===== config.mk =====
export PLATFORM = ihp-sg13g2
export DESIGN_NAME = dds_cfg_arbiter
export DESIGN_NICKNAME = d
export VERILOG_FILES = /design/src/rtl/dds_cfg_arbiter.sv
export SDC_FILE = /design/constraint.sdc
export NUM_CORES = 1
export LEC_CHECK = 0
export ABC_AREA = 1
export BUFFER_PORTS_ARGS = -buffer_cell sg13g2_buf_2
export CAP_MARGIN = 15
export CORE_ASPECT_RATIO = 0.8
export CORE_MARGIN = 22
export CORE_UTILIZATION = 26
export CTS_BUF_LIST = sg13g2_buf_4
export DETAILED_ROUTE_END_ITERATION = 7
export REMOVE_ABC_BUFFERS = 1
export SYNTH_ARGS = -nofsm -noshare
export SYNTH_HDL_FRONTEND = slang
export SYNTH_SLANG_ARGS = --single-unit

===== constraint.sdc =====
create_clock -name aclk -period 1.3 [get_ports aclk]
set_clock_uncertainty 0.1 [all_clocks]
set_input_delay 0.13 -clock aclk [delete_from_list [all_inputs] [get_ports aclk]]
set_output_delay 0.13 -clock aclk [all_outputs]
set_load 0.1 [all_outputs]

===== src/rtl/dds_cfg_arbiter.sv =====
// -----------------------------------------------------------------------------
// dds_cfg_arbiter
//
// Shares one DDS configuration AXI4-Stream master port between NUM_CH
// parallel-bus requesters (for example per-receiver phase-increment words).
// Every channel word is snapshotted each cycle. A word that differs from its
// snapshot marks that channel pending. Pending channels are granted in
// round-robin order. Each grant emits one beat carrying the snapshotted word,
// with the channel index on tuser.
//
// Optional feature (compile-time macro DDSARB_FORCE_UPDATE_EN):
//   defined   -> the force_update input exists. A one-cycle pulse marks every
//                channel pending, so a full reload can follow a DDS reset.
//   undefined -> the port is absent. Pending is set only by change detection.
//
// Parameters:
//   DIN_WIDTH  width of each channel word and of m_axis_tdata
//   NUM_CH     number of requesters (2..16)
//   CHW        channel index width, 2**CHW >= NUM_CH
//
// Ports:
//   aclk           in   clock, all logic on the rising edge
//   aresetn        in   asynchronous active-low reset
//   data_in        in   packed channel words, channel i = [i*DIN_WIDTH +: DIN_WIDTH]
//   force_update   in   mark all channels pending (macro builds only)
//   m_axis_tready  in   downstream ready
//   m_axis_tdata   out  granted channel word (registered)
//   m_axis_tuser   out  granted channel index (registered)
//   m_axis_tvalid  out  beat valid (registered)
//   pending        out  per-channel pending flags
// -----------------------------------------------------------------------------
module dds_cfg_arbiter #(
    parameter int DIN_WIDTH = 32,
    parameter int NUM_CH    = 4,
    parameter int CHW       = 2
) (
    input  logic                        aclk,
    input  logic                        aresetn,
    input  logic [NUM_CH*DIN_WIDTH-1:0] data_in,
`ifdef DDSARB_FORCE_UPDATE_EN
    input  logic                        force_update,
`endif
    input  logic                        m_axis_tready,
    output logic [DIN_WIDTH-1:0]        m_axis_tdata,
    output logic [CHW-1:0]              m_axis_tuser,
    output logic                        m_axis_tvalid,
    output logic [NUM_CH-1:0]           pending
);

    typedef enum logic {
        IDLE = 1'b0,
        SEND = 1'b1
    } state_t;

    localparam logic [CHW-1:0] LAST_CH = CHW'(NUM_CH - 1);

    state_t                            state;
    state_t                            state_n;

    logic [NUM_CH-1:0][DIN_WIDTH-1:0]  snapshot;
    logic [NUM_CH-1:0]                 changed;
    logic [NUM_CH-1:0]                 force_vec;

    logic [NUM_CH-1:0]                 pending_q;
    logic [NUM_CH-1:0]                 pending_n;
    logic [NUM_CH-1:0]                 grant_mask;

    logic [CHW-1:0]                    last_grant;
    logic [CHW-1:0]                    last_grant_n;
    logic [CHW-1:0]                    cand;
    logic [CHW-1:0]                    pick_idx;
    logic                              pick_found;
    logic                              do_grant;

    logic [DIN_WIDTH-1:0]              tdata_q;
    logic [DIN_WIDTH-1:0]              tdata_n;
    logic [CHW-1:0]                    tuser_q;
    logic [CHW-1:0]                    tuser_n;
    logic                              tvalid_q;
    logic                              tvalid_n;

    // -------------------------------------------------------------------------
    // Per-channel snapshot and change detect
    // -------------------------------------------------------------------------
    for (genvar i = 0; i < NUM_CH; i++) begin : g_ch
        logic [DIN_WIDTH-1:0] snap_q;

        assign changed[i]  = (data_in[i*DIN_WIDTH +: DIN_WIDTH] != snap_q);
        assign snapshot[i] = snap_q;

        // NOTE: this storage is reset, unlike a typical data array. A zero
        // snapshot is the comparison baseline, so a nonzero word held through
        // reset release is seen as a change on the first clock.
        always_ff @(posedge aclk or negedge aresetn) begin
            if (!aresetn) begin
                snap_q <= '0;
            end else if (changed[i]) begin
                snap_q <= data_in[i*DIN_WIDTH +: DIN_WIDTH];
            end
        end
    end

`ifdef DDSARB_FORCE_UPDATE_EN
    assign force_vec = {NUM_CH{force_update}};
`else
    assign force_vec = '0;
`endif

    // -------------------------------------------------------------------------
    // Round-robin pick: first pending channel above last_grant, wrapping.
    // Offset NUM_CH wraps back to last_grant itself, so the channel served
    // most recently has the lowest priority.
    // -------------------------------------------------------------------------
    // NOTE: every variable assigned in a combinational block gets a default
    // on entry, so no path leaves it unassigned and no latch is inferred.
    always_comb begin
        pick_found = 1'b0;
        pick_idx   = '0;
        cand       = '0;
        for (int off = 1; off <= NUM_CH; off++) begin
            cand = CHW'((int'(last_grant) + off) % NUM_CH);
            if (!pick_found && pending_q[cand]) begin
                pick_found = 1'b1;
                pick_idx   = cand;
            end
        end
    end

    // -------------------------------------------------------------------------
    // FSM next state and registered outputs
    // -------------------------------------------------------------------------
    always_comb begin
        state_n      = state;
        tdata_n      = tdata_q;
        tuser_n      = tuser_q;
        tvalid_n     = tvalid_q;
        last_grant_n = last_grant;
        do_grant     = 1'b0;

        unique case (state)
            IDLE: begin
                if (pick_found) begin
                    do_grant = 1'b1;
                end
            end
            SEND: begin
                // The beat is held until it is accepted. On acceptance the
                // next grant is loaded in the same cycle so beats stream
                // back to back.
                if (tvalid_q && m_axis_tready) begin
                    if (pick_found) begin
                        do_grant = 1'b1;
                    end else begin
                        tvalid_n = 1'b0;
                        state_n  = IDLE;
                    end
                end
            end
            default: begin
                state_n  = IDLE;
                tvalid_n = 1'b0;
            end
        endcase

        if (do_grant) begin
            // The registered snapshot is sent. A change arriving in this
            // same cycle updates the snapshot and goes out on a later grant.
            tdata_n      = snapshot[pick_idx];
            tuser_n      = pick_idx;
            tvalid_n     = 1'b1;
            last_grant_n = pick_idx;
            state_n      = SEND;
        end

        grant_mask = do_grant ? (NUM_CH'(1) << pick_idx) : '0;
        // The set terms are applied after the grant clear, so a change in the
        // grant cycle keeps the channel pending.
        pending_n  = (pending_q & ~grant_mask) | changed | force_vec;
    end

    // NOTE: clocked state uses non-blocking assignments so every register
    // samples pre-edge values, independent of statement order.
    always_ff @(posedge aclk or negedge aresetn) begin
        if (!aresetn) begin
            state <= IDLE;
        end else begin
            state <= state_n;
        end
    end

    always_ff @(posedge aclk or negedge aresetn) begin
        if (!aresetn) begin
            pending_q  <= '0;
            last_grant <= LAST_CH;
            tdata_q    <= '0;
            tuser_q    <= '0;
            tvalid_q   <= 1'b0;
        end else begin
            pending_q  <= pending_n;
            last_grant <= last_grant_n;
            tdata_q    <= tdata_n;
            tuser_q    <= tuser_n;
            tvalid_q   <= tvalid_n;
        end
    end

    assign m_axis_tdata  = tdata_q;
    assign m_axis_tuser  = tuser_q;
    assign m_axis_tvalid = tvalid_q;
    assign pending       = pending_q;

endmodule


# [Word-level counts from Yosys, hierarchy flattened]
# Index checks and enable logic that the tools add are counted.
[totals] reg_bits=170 inputBits=131
[op_classes] n_reduce_logical=10 order_cmp=5 muxes=29 addsub=4 n_shift=1 n_bitwise=4 eq_ne=5
[ops] cell="$ne A32 B32 Y1" count=4
[ops] cell="$bmux W32 S2" count=1
[ops] cell="$mux W32" count=1
[ops] cell="$mux W1" count=17
[ops] cell="$lt A2 B3 Y1 const B" count=5
[ops] cell="$bmux W1 S2" count=4
[ops] cell="$mux W2" count=4
[ops] cell="$add A2 B1 Y2 const B" count=2
[ops] cell="$add A2 B2 Y2 const B" count=2
[ops] cell="$and A4 B4 Y4" count=1
[ops] cell="$logic_and A1 B1 Y1" count=4
[ops] cell="$mux W4" count=1
[ops] cell="$not A4 Y4" count=1
[ops] cell="$or A4 B4 Y4" count=1
[ops] cell="$reduce_bool A2 Y1" count=2
[ops] cell="$shl A1 B2 Y4 const A" count=1
[ops] cell="$logic_not A1 Y1" count=3
[ops] cell="$reduce_and A3 Y1" count=1
[ops] cell="$ne A2 B1 Y1 const B" count=1
[ops] cell="$pmux W1 S2" count=1
[ops] cell="$not A1 Y1" count=1

# [Depth between registers and ports, before layout]
# Gate-level depths: netlist (run 1).
[depth] depth_word=20 ltp_mapped=17 mapped_depth_nobuf=14

# [Least setup slack after synthesis (run 1)]
# No wires, ideal clock.
[synth_path] path_type="register to register" from="register pending_q[3] (netlist: pending[3])" to="register tdata_q[24] (netlist: m_axis_tdata[24])" path_buffers=3 setup_time_ns=0.121 t_arrival_ns=1.489 t_required_ns=1.079 period_less_slack_ns=1.710 stages_incl_launch_ff=16 slack_ns=-0.410 cell_sequence="dfrbpq_1 inv_1 nand2_1 nand2_1 nor2_1 nor2_2 nand2_1 nand3_1 nand2_2 buf_8 nor2_2 buf_4 buf_8 a21oi_1 nor2b_1 nor2_2"
[synth_between] elab_chain_cells=15 word_cells_on_any_way=27 cone_classes="mux (21); reduce/logical (6)"
[synth_lines] item="start: declaration" line="64" text="logic [NUM_CH-1:0] pending_q;"
[synth_lines] item="start signal: assignment" line="199" text="pending_q <= pending_n;"
[synth_lines] item="$bmux W1 S2" line="122" text="if (!pick_found && pending_q[cand]) begin"
[synth_lines] item="$mux W1 (implied by the code)" line="122"
[synth_lines] item="$mux W1" line="122"
[synth_lines] item="$logic_not A1 Y1" line="122"
[synth_lines] item="$logic_and A1 B1 Y1" line="122"
[synth_lines] item="$mux W1" line="122"
[synth_lines] item="$logic_not A1 Y1" line="122"
[synth_lines] item="$logic_and A1 B1 Y1" line="122"
[synth_lines] item="$mux W1" line="122"
[synth_lines] item="$logic_not A1 Y1" line="122"
[synth_lines] item="$logic_and A1 B1 Y1" line="122"
[synth_lines] item="$mux W1" line="122"
[synth_lines] item="$mux W1" line="142, 151"
[synth_lines] item="$mux W1" line="150" text="if (tvalid_q && m_axis_tready) begin"
[synth_lines] item="$pmux W1 S2" line="140" text="unique case (state)"
[synth_lines] item="end signal: assignment" line="201" text="tdata_q <= tdata_n;"
[synth_lines] item="end: declaration" line="75" text="logic [DIN_WIDTH-1:0] tdata_q;"
# Several ways; a longest one is shown, not always the timed one. The select of a mux whose other input is x is not followed.
# A chain may end at the register's enable or synchronous reset.

# [Worst setup path after layout (run 1)]
[layout_path] from="register last_grant[0]" to="register tdata_q[20] (netlist: m_axis_tdata[20])"
[layout_between] elab_chain_cells=16 word_cells_on_any_way=31 cone_classes="add/sub (4); mux (21); reduce/logical (6)"
[layout_lines] item="start: declaration" line="68" text="logic [CHW-1:0] last_grant;"
[layout_lines] item="start signal: assignment" line="200" text="last_grant <= last_grant_n;"
[layout_lines] item="$add A2 B1 Y2" line="121" text="cand = CHW'((int'(last_grant) + off) % NUM_CH);"
[layout_lines] item="$bmux W1 S2" line="122"
[layout_lines] item="$mux W1 (implied by the code)" line="122"
[layout_lines] item="$mux W1" line="122"
[layout_lines] item="$logic_not A1 Y1" line="122"
[layout_lines] item="$logic_and A1 B1 Y1" line="122"
[layout_lines] item="$mux W1" line="122"
[layout_lines] item="$logic_not A1 Y1" line="122"
[layout_lines] item="$logic_and A1 B1 Y1" line="122"
[layout_lines] item="$mux W1" line="122"
[layout_lines] item="$logic_not A1 Y1" line="122"
[layout_lines] item="$logic_and A1 B1 Y1" line="122"
[layout_lines] item="$mux W1" line="122"
[layout_lines] item="$mux W1" line="142, 151"
[layout_lines] item="$mux W1" line="150"
[layout_lines] item="$pmux W1 S2" line="140"
# Several ways; a longest one is shown, not always the timed one. The select of a mux whose other input is x is not followed.

==> impl.org, run 1 <==
** Placement
- Summing all placed instances gives a cell area of 0.01696 sq mm.
- Final GP Congestion :: 0.5359
- Placed instance count :: 1035
- Total of buffers placed on input and output ports :: 169
- Placed wire-length estimate after detailed placement :: 32.13 mm

** Final layout
- The sequential cells in the finished layout cover a total of 0.008334 sq mm.
- Compared with the post-synthesis result, the final layout area differs by 35.93%.
- The finished layout holds 1243 standard cells, fillers aside.
- In the final layout, the multi-input gates occupy 0.005587 sq mm.
- Fillers :: 3606
- The post-route netlist has 31.13% of its cells at a drive strength greater than 1.
- After routing the design area is 0.02056 sq mm.
- Layout net count :: 1366
- The repair_antennas step left the layout with diodes totalling 0.

** STA
- In this run the tightest slew margin relative to its limit is 90.13%.
- Setup TNS :: -10.37 ns
- Max Clock Freq :: 0.6162 GHz
- Setup violations remaining at the end of the flow were counted as 41.
- The hold violation total from the final report is 0.
- Across all setup checks in the final design, the least slack found is -0.3228 ns.
- Setup repair after global routing could not meet its margin everywhere.
- For the pin with the worst max-slew slack, the measured transition is 0.2476 ns.
- The number of max-slew violations in the final report was 0.
- Crit share post-route :: 124.8%
- Max-fanout violation count :: 1
- Subtracting the final worst setup slack from the clock period gives 1.623 ns.

** Outcome
- The final reports fail on max-fanout violations, negative setup slack.
- Run status :: complete, but fails checks

** GRT
- Number of global-route vias before repair :: 7615
- The initial antenna violation count was 0.
- After global routing the overflow that remains totals 0.
- Wire length of the first global-routing pass :: 57.18 mm
- Maximum number of pins on one net before global-route repair :: 17
- Overall track demand over capacity in global routing :: 6.320%

** Setup path
- Kind of start point of the critical path :: flip-flop
- Endpoint required time on the critical path :: 1.48 ns
- Maximum fanout along the worst path :: 7
- Crit end category :: flip-flop
- Capture point of the critical path :: m_axis_tdata[20]$_DFFE_PN0P_
- Critical path startpoint :: last_grant[0]$_DFFE_PN1P_
- The worst register-to-register path has a depth of 14.
- Crit Reg-Reg Startpoint :: last_grant[0]$_DFFE_PN1P_
- STA puts the critical path data arrival time at 1.80 ns.
- Reg2Reg Setup Slack :: -0.32 ns
- The worst register-to-register path ends at m_axis_tdata[20]$_DFFE_PN0P_.
- Worst Setup Path Type :: flip-flop to flip-flop

** Synthesis
- Number of standard cells after synthesis :: 871
- The synthesized netlist devotes 2.531% of its cell area to compound gates.
- Unique cell type count in the Yosys netlist :: 26
- For this run, the register share of the synthesized area comes to 55.05%.
- By area, the combinational part of the netlist is dominated by simple AND/OR/NAND/NOR gates.
- Multiplexer fraction of the synthesized cell area :: 0%
- Synth top area share :: 55.05%
- Simple logic cell fraction of the synthesized area :: 21.36%
- Largest cells by area after synthesis :: sg13g2_dfrbpq_1, sg13g2_xnor2_1, sg13g2_nand3_1
- Most frequently used cell type in the post-synthesis netlist :: sg13g2_dfrbpq_1
- Ranked by instance count, the synthesized netlist is headed by sg13g2_dfrbpq_1, sg13g2_buf_1, sg13g2_nand3_1.
- In the synthesized netlist the dominant register cell turns out to be sg13g2_dfrbpq_1.
- For this run, the number of Yosys warnings is 1.
- In this run the mean area of a mapped cell was 17.37 sq um.
- Of all cell types, the one taking the most synthesized area is sg13g2_dfrbpq_1.
- The mapped netlist covers 0.01513 sq mm.
- After Yosys synthesis, XOR and XNOR cells account for 11.71% of the synthesized area.
- Flops & latches, synth :: 170

** Clock network
- Number of sinks driven by the clock tree :: 170
- The H-tree generated during clock tree synthesis spans 5 levels.
- Clock buffers created by TritonCTS :: 49
- CTS placed an instance of sg13g2_buf_4 at the clock tree root.
- Clock slew seen by the registers of the worst setup and hold paths :: 0.05 ns
- TritonCTS clock tree :: built
- The clock reaches the later pin of the worst-skew pair after 0.40 ns.
- Number of buffers on the longest clock path :: 3

** Pwr
- Static leakage :: 2434 nW
- Internal power :: 0.008981 W
- Combinational cell fraction of total power :: 7.7%
- Pwr dens :: 523.1 mW/mm^2
- Final Power :: 0.01076 W
- Registers are responsible for 66.7% of the overall power.
- Switching power :: 0.001773 W
- Clock power share :: 25.6%
- Maximum ir drop on the vdd rail :: 7.024 mV
- Net switching fraction of the power :: 16.49%

** Run
- Max-capacitance violation count :: 0

** Drt
- Detail-routed net length per standard cell :: 31.79 um
- The first detailed-routing pass took 4 iterations.
- Number of nets with antenna violations after routing :: 0
- For this block, the routed nets add up to 39.52 mm of wire.
- Remaining design rule violation count :: 0
- Number of vias in the routed layout :: 6709
- Dividing the detail-routed via count by the number of cells gives 5.397.
- After the first detailed-routing iteration, the DRC count stood at 202.

** Min path
- In this run the worst hold path is classified as input port to flip-flop.

** Die
- Height of the chip :: 259.8 um
- For this design the top-level I/O count stands at 170.
- Floorplan core area :: 0.05700 sq mm
- Row Count :: 56
- Floorplan die width :: 313.7 um
- Starting density of the core :: 26.54%
- Area enclosed by the die boundary :: 0.08148 sq mm
- Tapcells inserted :: 0
==> worst min path at each step <==
stage                     cells after the start         from                             end  slack (ns)
after CTS                                     2  data_in[21]  g_ch[0].snap_q[21]$_DFFE_PN0P_        0.08
after floorplan                               0   data_in[0]   g_ch[0].snap_q[0]$_DFFE_PN0P_        0.06
final                                         2  data_in[43]  g_ch[1].snap_q[11]$_DFFE_PN0P_        0.10
after global placement                        1   data_in[2]   g_ch[0].snap_q[2]$_DFFE_PN0P_        0.13
after global routing                          2  data_in[43]  g_ch[1].snap_q[11]$_DFFE_PN0P_        0.04
after detailed placement                      1  data_in[79]  g_ch[2].snap_q[15]$_DFFE_PN0P_        0.13
==> metal layers <==
metal | up-vias | track usage (%) | routed length, um
Metal3 | 40 | 11.45 | 19160
Metal4 | 5 | 0 | 153
Metal2 | 3060 | 14.03 | 20120
Metal1 | 3604 | - | -
Metal5 | - | 0 | 79
==> area by class of cell <==
class,instances,area share [%]
timing repair buffer,471,28.10
sequential,170,40.52
multi-input combinational,527,27.17
clock buffer,49,3.459
inverter,16,0.4853
clock inverter,10,0.2647
==> sequential cells by signal, indices dropped and copies added, names as in the netlist <==
name	count
last_grant	2
g_ch.snap_q	128
state	1
m_axis_tdata	32
m_axis_tvalid	1
m_axis_tuser	2
pending	4
==> through the flow <==
stage	util [%]	hold WS [ns]	setup WS (ns)
2_1_floorplan	-	0.06223	-1.505
3_3_place_gp	29.75	0.1316	-0.4342
3_5_place_dp	29.76	0.1317	-0.4386
4_1_cts	35.54	0.07554	-0.3014
5_1_grt	36.08	0.03822	-0.4268
6_report	36.08	0.1030	-0.3228
==> critical path, stage by stage (launching register included) <==
cell	delay (ns)
sg13g2_dfrbpq_2	0.24
sg13g2_buf_8	0.10
sg13g2_xor2_1	0.14
sg13g2_nand2_2	0.09
sg13g2_nand2_2	0.06
sg13g2_inv_2	0.04
sg13g2_nand2_2	0.04
sg13g2_nand2_2	0.05
sg13g2_nand2_2	0.08
sg13g2_buf_4	0.15
sg13g2_buf_1	0.09
sg13g2_nand3_1	0.14
sg13g2_nand3_1	0.09
sg13g2_nor2b_1	0.04
sg13g2_nor2b_1	0.05
==> power by group through the flow <==
stage          Combinational [W]  Sequential (W)  Clock, W
3_5_place_dp            0.000564         0.00725         0
5_1_grt                 0.000896         0.00718   0.00302
6_report                0.000830         0.00717   0.00275
2_1_floorplan           0.000218         0.00722         0
3_3_place_gp            0.000553         0.00724         0
4_1_cts                 0.000835         0.00717   0.00278
==> cell usage in the layout, fill, tap and decap left out, drive strengths merged <==
cell type | Yosys | layout
buf | 158 | 390
a21o | 3 | 3
a21oi | 30 | 30
nand4 | 19 | 19
nand3 | 111 | 111
nor3 | 11 | 11
xnor2 | 73 | 73
dlygate4sd3 | 0 | 130
nor2 | 74 | 74
nor4 | 11 | 11
nand2 | 76 | 76
o21ai | 5 | 5
inv | 16 | 26
dfrbpq | 170 | 170
nor2b | 44 | 44
nand2b | 20 | 20
xor2 | 49 | 49
nand3b | 1 | 1
==> logic make-up after synthesis <==
family	count (synthesis)
buffers and inverters	174
XOR/XNOR	122
AND/OR/NAND/NOR	367
AO/OA/AOI/OAI	38
flip-flops	170
==> what timing repair did <==
item                                    in CTS  in global routing
setup buffers                               15                  9
pin swaps                                   16                 18
endpoints found under the setup margin      41                 44
gates resized for setup                     48                 53
cloned                                       0                  0
hold buffers                               130                  0
endpoints found under the hold margin      135                  0
(Power assumes the default switching activity.)
==> inputs of run 2 (changes only) <==
--- a/config.mk
+++ b/config.mk
@@ -13,7 +13,9 @@
 export CORE_UTILIZATION = 26
 export CTS_BUF_LIST = sg13g2_buf_4
 export DETAILED_ROUTE_END_ITERATION = 7
+export PLACE_DENSITY = 0.51
 export REMOVE_ABC_BUFFERS = 1
+export SKIP_LAST_GASP = 1
 export SYNTH_ARGS = -nofsm -noshare
 export SYNTH_HDL_FRONTEND = slang
 export SYNTH_SLANG_ARGS = --single-unit
==> constraint.sdc (replaced) <==
create_clock -name aclk -period 1.8 [get_ports aclk]
set_clock_uncertainty 0.1 [all_clocks]
set_input_delay 0.18 -clock aclk [delete_from_list [all_inputs] [get_ports aclk]]
set_output_delay 0.18 -clock aclk [all_outputs]
set_load 0.1 [all_outputs]
==> impl.org, run 2 (synthesis gave the netlist of run 1 again) <==
** STA
- Crit share post-route :: 93.94% (-31 points)
- The worst hold margin was 0.06973 ns (-0.03328 ns).
- Final worst path period need :: 1.691 ns (+0.06815 ns)
- Final Max Slew Viols :: 0 (unchanged)
- The max-fanout violation count is 1 (unchanged).
- Number of endpoints failing setup at the final stage :: 0 (-100%)
- Worst-Margin Slew :: 0.4148 ns (+0.1672 ns)
- The remaining max-slew budget at the tightest pin is 83.46% (-6.7 points).
- RSZ-0062 raised after global routing :: yes
- The hold violation total from the final report came to 0 (unchanged).
- Max Clock Freq :: 0.5914 GHz (-4.0%)

** Clock network
- The clock-pin slew of the registers on the worst-case setup and hold paths was 0.05 ns (about the same).
- The H-tree depth came to 5 (unchanged).
- The clock network latency to the later pin of the worst-skew pair was 0.40 ns (about the same).
- The CTS sink count is 170 (unchanged).
- The number of buffers on the longest clock path is 3 (unchanged).
- In this run the clock root is driven by a sg13g2_buf_4.
- The CTS buffer count came to 49 (unchanged).
- TritonCTS clock tree :: built

** GRT
- Maximum number of pins on one net before global-route repair :: 17 (unchanged)
- Overall track demand over capacity in global routing :: 6.344% (+0.023 points)
- The global-route wire length before repair came to 57.36 mm (+0.31%).
- Antenna violations before repair :: 0 (unchanged)
- The final global-route overflow total was 0 (unchanged).
- Number of global-route vias before repair :: 7457 (-2.1%)

** Die
- Height of the chip :: 259.8 um (unchanged)
- The width of the die was 313.7 um (unchanged).
- The number of tap instances is 0 (unchanged).
- Number of top-level pins :: 170 (unchanged)
- The effective utilization at floorplan is 26.54% (unchanged).
- The die area was 0.08148 sq mm (unchanged).
- The number of placement rows was 56 (unchanged).
- The placeable core area came to 0.05700 sq mm (unchanged).

** Outcome
- Run status :: complete, but fails checks
- The checks that failed: max-fanout violations.

** Setup path
- The worst setup path is of the flip-flop to flip-flop kind.
- Crit end category :: flip-flop
- Endpoint required time on the critical path :: 1.99 ns (+0.51 ns)
- The worst setup path is launched from a flip-flop.
- Cell count of the worst reg-to-reg path :: 16 (+2)
- Reg2Reg Setup Slack :: 0.11 ns (+0.43 ns)
- The maximum single-stage delay on the critical path was 0.23 ns (about the same).
- The startpoint identified for the worst register-to-register timing path is last_grant[0]$_DFFE_PN1P_.
- The critical path goes through buf_2, nand2_2, nand2_2, inv_1, nand2_2, nand3_1, nand2_1, nand2_1, nand2_2, nor2_2, buf_4, buf_2, nand2_1, nand3_1, nor2b_1, nor2_2.
- Most frequent cell on the critical path :: sg13g2_nand2_2
- Arrival @ worst endpoint :: 1.88 ns (+0.08 ns)
- Reg-to-reg endpoint :: m_axis_tdata[25]$_DFFE_PN0P_
- The largest driver fanout on the critical path came to 7 (unchanged).
- The slowest stage of the critical path is the sg13g2_dfrbpq_2 cell.

** Placement
- The area of placed instances is 0.01614 sq mm (-4.9%).
- The post-DP HPWL was 31.67 mm (-1.4%).
- Total of buffers placed on input and output ports :: 169 (unchanged)
- Final GP Congestion :: 0.5344 (-0.28%)

** Drt
- The post-detailed-route wirelength per cell was 33.65 um (+5.9%).
- The DRC violation total after the first TritonRoute iteration is 256 (+27%).
- Final WL :: 39.40 mm (-0.28%)
- Metal4 wire length :: 225 um (+47%)
- The post-route DRC violation count was 0 (unchanged).
- Routed length on Metal2 :: 19.51 mm (-3.0%)
- The detailed-routed wire length on Metal3 was 19.67 mm (+2.6%).
- Via/cell ratio :: 5.496 (+1.8%)
- Number of nets with antenna violations after routing :: 0 (unchanged)
- The via count of the routed design is 6436 (-4.1%).
- Number of detailed-routing iterations run before antenna repair :: 4 (unchanged)

** Pwr
- Net switching fraction of the power :: 16.70% (+0.21 points)
- Static leakage :: 2478 nW (+1.8%)
- Combinational cell fraction of total power :: 7.4% (-0.3 points)
- Internal power :: 0.006470 W (-28%)
- Sequential share of power :: 66.6% (about the same)
- Final Power :: 0.007769 W (-28%)
- The relative contribution of the clock network to total power was 26.0% (+0.4 points).
- The switching power came to 0.001297 W (-27%).
- Maximum ir drop on the vdd rail :: 5.066 mV (-28%)
- The power density of the placed cells is 403.7 mW/mm^2 (-23%).

** Final layout
- Largest register FFs :: 128 (unchanged)
- The share of layout cells above drive strength 1 came to 25.96% (-5.2 points).
- The net count reported at finish was 1294 (-5.3%).
- Area added between synthesis and finish :: 27.21%
- Most frequent standard cell in the layout excluding fill and tap cells :: sg13g2_buf_2
- # diodes :: 0 (unchanged)
- The register with the most flip-flops in the final layout is g_ch.snap_q.
- Most used cells in the layout excluding fill and tap cells :: sg13g2_buf_2, sg13g2_dfrbpq_1, sg13g2_dlygate4sd3_1, sg13g2_nand3_1, sg13g2_xnor2_1
- The final instance area is 0.01925 sq mm (-6.4%).

** Min path
- The worst hold path belongs to the class input port to asynchronous set/reset pin.

** Run
- Max-capacitance violation count :: 0 (unchanged)
## run 2: cell types whose count changed in the layout (fill, tap and decap cells not counted), moves of 5 or more
cell and change:
sg13g2_buf_1 -30, sg13g2_buf_8 -22, sg13g2_nand2_1 +20, sg13g2_nand2_2 -20, sg13g2_buf_2 -8, sg13g2_a21oi_1 +7, sg13g2_a21oi_2 -7, sg13g2_buf_4 -6
sg13g2_buf_16 -5, sg13g2_nor2_1 +5, sg13g2_nor2_2 -5, sg13g2_nor2b_1 +5, sg13g2_nor2b_2 -5
## run 2: metrics by stage
| stage | utilization (%) | instances | setup TNS (ns) | setup WS (ns) |
|---|---|---|---|---|
| 4_1_cts | 33.36 | 1159 | 0 | 0.04707 |
| 2_1_floorplan | - | 713 | -35.05 | -1.005 |
| 5_1_grt | 33.76 | 1171 | -0.2491 | -0.04525 |
| 6_report | 33.76 | 1171 | 0 | 0.1090 |
| 3_5_place_dp | 28.31 | 971 | 0 | 0.002252 |
| 3_3_place_gp | 28.31 | 971 | 0 | 0.02571 |
## run 2: area by class of cell
cell class,instances,area [sq um]
clock buffers,49,711.2
repair buffers,399,4639
flip-flops and latches,170,8330
inverters,16,96.16
clock inverters,10,54.43
multi-input cells,527,5414
fillers,3732,37760
## run 2: critical path: cells and delay by family, from the launching register on
kind          cells  cell delay, ns
buf+inv           4            0.41
simple gates     12            0.83
flops             1            0.23
## run 2: metal layers
layer / part of all wire [%] / GRT usage (%)
Metal5: 0 / 0
Metal4: 0.57 / 0
Metal3: 50 / 11.73
Metal2: 50 / 13.80
## run 2: repair_timing
action                                  4_1_cts  5_1_grt
endpoints found under the setup margin        5       27
hold endpoints to repair                    133        0
pin swaps                                     0        7
hold buffers                                129        0
resized for setup                             2       27
setup buffers                                 0       13
## run 2: power by group through the flow
stage	Combinational, W	Clock (W)	Sequential [W]
floorplan	0.000157	0	0.00522
global placement	0.000390	0	0.00523
detailed placement	0.000391	0	0.00523
CTS	0.000580	0.00206	0.00517
global route	0.000626	0.00222	0.00518
finish	0.000573	0.00202	0.00518
## run 2: how the worst max path moves through the flow
| stage | from | to | depth (start not counted) |
|---|---|---|---|
| 2_1_floorplan | pending[3]$_DFF_PN0_ | m_axis_tdata[11]$_DFFE_PN0P_ | 11 |
| 3_3_place_gp | last_grant[0]$_DFFE_PN1P_ | m_axis_tdata[19]$_DFFE_PN0P_ | 14 |
| 3_5_place_dp | last_grant[0]$_DFFE_PN1P_ | m_axis_tdata[19]$_DFFE_PN0P_ | 14 |
| 4_1_cts | last_grant[0]$_DFFE_PN1P_ | m_axis_tdata[24]$_DFFE_PN0P_ | 14 |
| 5_1_grt | last_grant[0]$_DFFE_PN1P_ | m_axis_tdata[25]$_DFFE_PN0P_ | 16 |
| 6_report | last_grant[0]$_DFFE_PN1P_ | m_axis_tdata[25]$_DFFE_PN0P_ | 16 |
==> inputs of run 3 (changes only) <==
==> constraint.sdc (replaced) <==
create_clock -name aclk -period 1.85 [get_ports aclk]
set_clock_uncertainty 0.1 [all_clocks]
set_input_delay 0.185 -clock aclk [delete_from_list [all_inputs] [get_ports aclk]]
set_output_delay 0.185 -clock aclk [all_outputs]
set_load 0.1 [all_outputs]
==> impl.org, run 3 (synthesis gave the netlist of run 1 again) <==
** Drt
- Number of nets with antenna violations after routing :: 0 (unchanged)
- The post-detailed-route wirelength per cell came to 34.02 um (+1.1%).
- The via count of the routed design was 6442 (+0.093%).
- DRC marker count from the first detailed-route iteration :: 197 (-23%)
- Number of detailed-routing iterations run before antenna repair :: 4 (unchanged)
- Via/cell ratio :: 5.587 (+1.7%)
- The total wirelength of the detailed-routed design came to 39.23 mm (-0.45%).
- Remaining design rule violation count :: 0 (unchanged)

** Final layout
- Leaving out fill and tap cells, the most frequent cell in the layout is sg13g2_buf_2.
- The count of non-filler cells in the finished layout was 1153 (-1.5%).
- Fillers :: 3731 (-0.027%)
- # diodes :: 0 (unchanged)
- The final cell utilization of the core came to 33.28% (-0.49 points).
- Most used cells in the layout excluding fill and tap cells :: sg13g2_buf_2, sg13g2_dfrbpq_1, sg13g2_dlygate4sd3_1, sg13g2_nand3_1, sg13g2_xnor2_1
- Layout net count :: 1276 (-1.4%)
- Top reg by flops :: g_ch.snap_q
- The storage element area was 0.008330 sq mm (unchanged).
- Largest register FFs :: 128 (unchanged)
- Compared with the post-synthesis result, the final layout area differs by 25.38%.
- The share of layout cells above drive strength 1 is 24.98% (-0.98 points).
- The area occupied by multi-input gates came to 0.005389 sq mm (-0.47%).

** Clock network
- TritonCTS built the clock tree.
- The CTS buffer count is 49 (unchanged).
- The CTS sink count is 170 (unchanged).
- CTS H-tree lvls :: 5 (unchanged)
- Number of buffers on the longest clock path :: 3 (unchanged)
- The clock network latency to the later pin of the worst-skew pair came to 0.41 ns (about the same).
- Cell at the root of the clock tree :: sg13g2_buf_4
- The clock-pin slew of the registers on the worst-case setup and hold paths was 0.05 ns (about the same).

** Setup path
- The worst setup path is captured at a flip-flop.
- Capture point of the critical path :: m_axis_tdata[27]$_DFFE_PN0P_
- Reg-to-reg endpoint :: m_axis_tdata[27]$_DFFE_PN0P_
- Endpoint required time on the critical path :: 2.05 ns (+0.06 ns)
- Critical path startpoint :: last_grant[0]$_DFFE_PN1P_
- Kind of start point of the critical path :: flip-flop
- By startpoint and endpoint, the worst setup path is classified as flip-flop to flip-flop.
- Maximum fanout along the worst path :: 8 (+1)
- Reg2Reg Setup Slack :: 0.15 ns (+0.04 ns)
- The data arrival time of the critical path came to 1.90 ns (+0.02 ns).
- The number of cells on the worst reg-to-reg path is 13 (-3).
- The worst register-to-register path begins at last_grant[0]$_DFFE_PN1P_.

** Outcome
- The flow ran to the end, but the final reports show violations.
- The checks that failed: max-fanout violations.

** STA
- The max-fanout violation count came to 1 (unchanged).
- Setup TNS :: 0 ns (unchanged)
- The final clock period utilization by the worst path was 91.83% (-2.1 points).
- The maximum operating frequency came to 0.5886 GHz (-0.47%).
- Final worst slack :: 0.1511 ns (+0.04204 ns)
- The number of max-slew violations in the final report is 0 (unchanged).
- Number of failing hold endpoints at the final stage :: 0 (unchanged)
- The number of setup violations in the final report came to 0 (unchanged).
- RSZ-0062 raised after global routing :: no
- The minimum clock period after layout is 1.699 ns (+0.007961 ns).
- The remaining max-slew budget at the tightest pin came to 80.70% (-2.8 points).
- The transition at the pin with the smallest max-transition slack is 0.4840 ns (+0.06929 ns).

** Pwr
- Pwr dens :: 398.8 mW/mm^2 (-1.2%)
- Final Power :: 0.007564 W (-2.6%)
- The largest vdd supply drop came to 11.33 mV (+120%).
- Static leakage :: 2493 nW (+0.62%)

** Placement
- The cell count after placement is 964 (-0.72%).
- Placed wire-length estimate after detailed placement :: 31.62 mm (-0.17%)
- Final GP Congestion :: 0.5338 (-0.11%)
- The port buffer count was 169 (unchanged).
- The placement-stage worst setup slack was 0.01824 ns (+0.01599 ns).

** Die
- Floorplan core area :: 0.05700 sq mm (unchanged)
- Row Count :: 56 (unchanged)
- Starting density of the core :: 26.54% (unchanged)
- The die area came to 0.08148 sq mm (unchanged).
- Height of the chip :: 259.8 um (unchanged)
- Tapcells inserted :: 0 (unchanged)
- Floorplan die width :: 313.7 um (unchanged)
- The I/O pin count came to 170 (unchanged).

** GRT
- Number of global-route vias before repair :: 7418 (-0.52%)
- Metal3 Use GR :: 11.87% (+0.14 points)
- Wire length of the first global-routing pass :: 57.04 mm (-0.55%)
- Maximum number of pins on one net before global-route repair :: 17 (unchanged)
- The global routing stage identified its most utilized layer as Metal2.
- Metal2 track demand over resource :: 13.56% (-0.24 points)
- The initial antenna violation count was 0 (unchanged).
- Overall track demand over capacity in global routing :: 6.330% (-0.014 points)
- The final global-route overflow total is 0 (unchanged).
- Metal4 track demand over resource in global routing :: 0% (unchanged)

** Min path
- The path class of the tightest hold or removal check is input port to flip-flop.

** Run
- Max-capacitance violation count :: 0 (unchanged)
run 3: changes by cell type in the layout (fill, tap and decap cells not counted), moves of 3 or more:
cell | before | now
sg13g2_buf_1 | 64 | 53
sg13g2_buf_2 | 186 | 189
sg13g2_nand2_2 | 16 | 10
sg13g2_nand2_1 | 60 | 66
sg13g2_buf_8 | 10 | 4
sg13g2_buf_4 | 59 | 54
run 3: area by class of cell:
type                    instances  area share [%]
clock buffers                  49           3.750
clock inverters                10          0.2870
inverters                      16          0.4974
multi-input cells             527           28.41
flip-flops and latches        170           43.92
repair buffers                381           23.14
run 3: what timing repair did:
item	in CTS	in global routing
hold buffers	130	0
gates resized for setup	1	7
hold endpoints to repair	134	0
endpoints found under the setup margin	1	35
pin swaps	0	0
setup buffers	0	0
run 3: power by group:
group / switching (W) / internal (W)
logic: 0.000219 / 0.000338
registers: 0.0000640 / 0.00497
clock network: 0.000982 / 0.000986
run 3: per-stage QoR:
step	hold slack (ns)	instance area, sq um
2_1_floorplan	0.1172	13810
3_3_place_gp	0.1834	16060
3_5_place_dp	0.1823	16060
4_1_cts	0.1145	18950
5_1_grt	0.08867	18970
6_report	0.1468	18970
run 3: how the worst min path moves through the flow:
| stage | startpoint | endpoint | slack, ns | cells past startpoint |
|---|---|---|---|---|
| after detailed placement | m_axis_tuser[1]$_DFFE_PN0P_ | m_axis_tuser[1]$_DFFE_PN0P_ | 0.18 | 2 |
| after floorplan | data_in[0] | g_ch[0].snap_q[0]$_DFFE_PN0P_ | 0.12 | 0 |
| after global routing | data_in[25] | g_ch[0].snap_q[25]$_DFFE_PN0P_ | 0.09 | 2 |
| after CTS | data_in[46] | g_ch[1].snap_q[14]$_DFFE_PN0P_ | 0.11 | 2 |
| after global placement | m_axis_tuser[1]$_DFFE_PN0P_ | m_axis_tuser[1]$_DFFE_PN0P_ | 0.18 | 2 |
| final | data_in[111] | g_ch[3].snap_q[15]$_DFFE_PN0P_ | 0.15 | 2 |
run 3: per-layer routing:
metal,vias to the layer above,wire length (um)
Metal4,0,195
Metal2,2983,18980
Metal3,47,20050
Metal1,3412,-
Metal5,-,0
run 3: critical path, stage by stage, from the launching register on:
cell and delay (ns):
sg13g2_dfrbpq_2 0.24, sg13g2_buf_2 0.12, sg13g2_nand2_1 0.05, sg13g2_nand2_1 0.08, sg13g2_nor2_1 0.08, sg13g2_nor2_2 0.05
sg13g2_nand3_1 0.06, sg13g2_nand3_1 0.16, sg13g2_buf_1 0.21, sg13g2_buf_1 0.13, sg13g2_nand3_1 0.06, sg13g2_nand3_1 0.10
sg13g2_nor2b_1 0.12, sg13g2_nor2_2 0.04
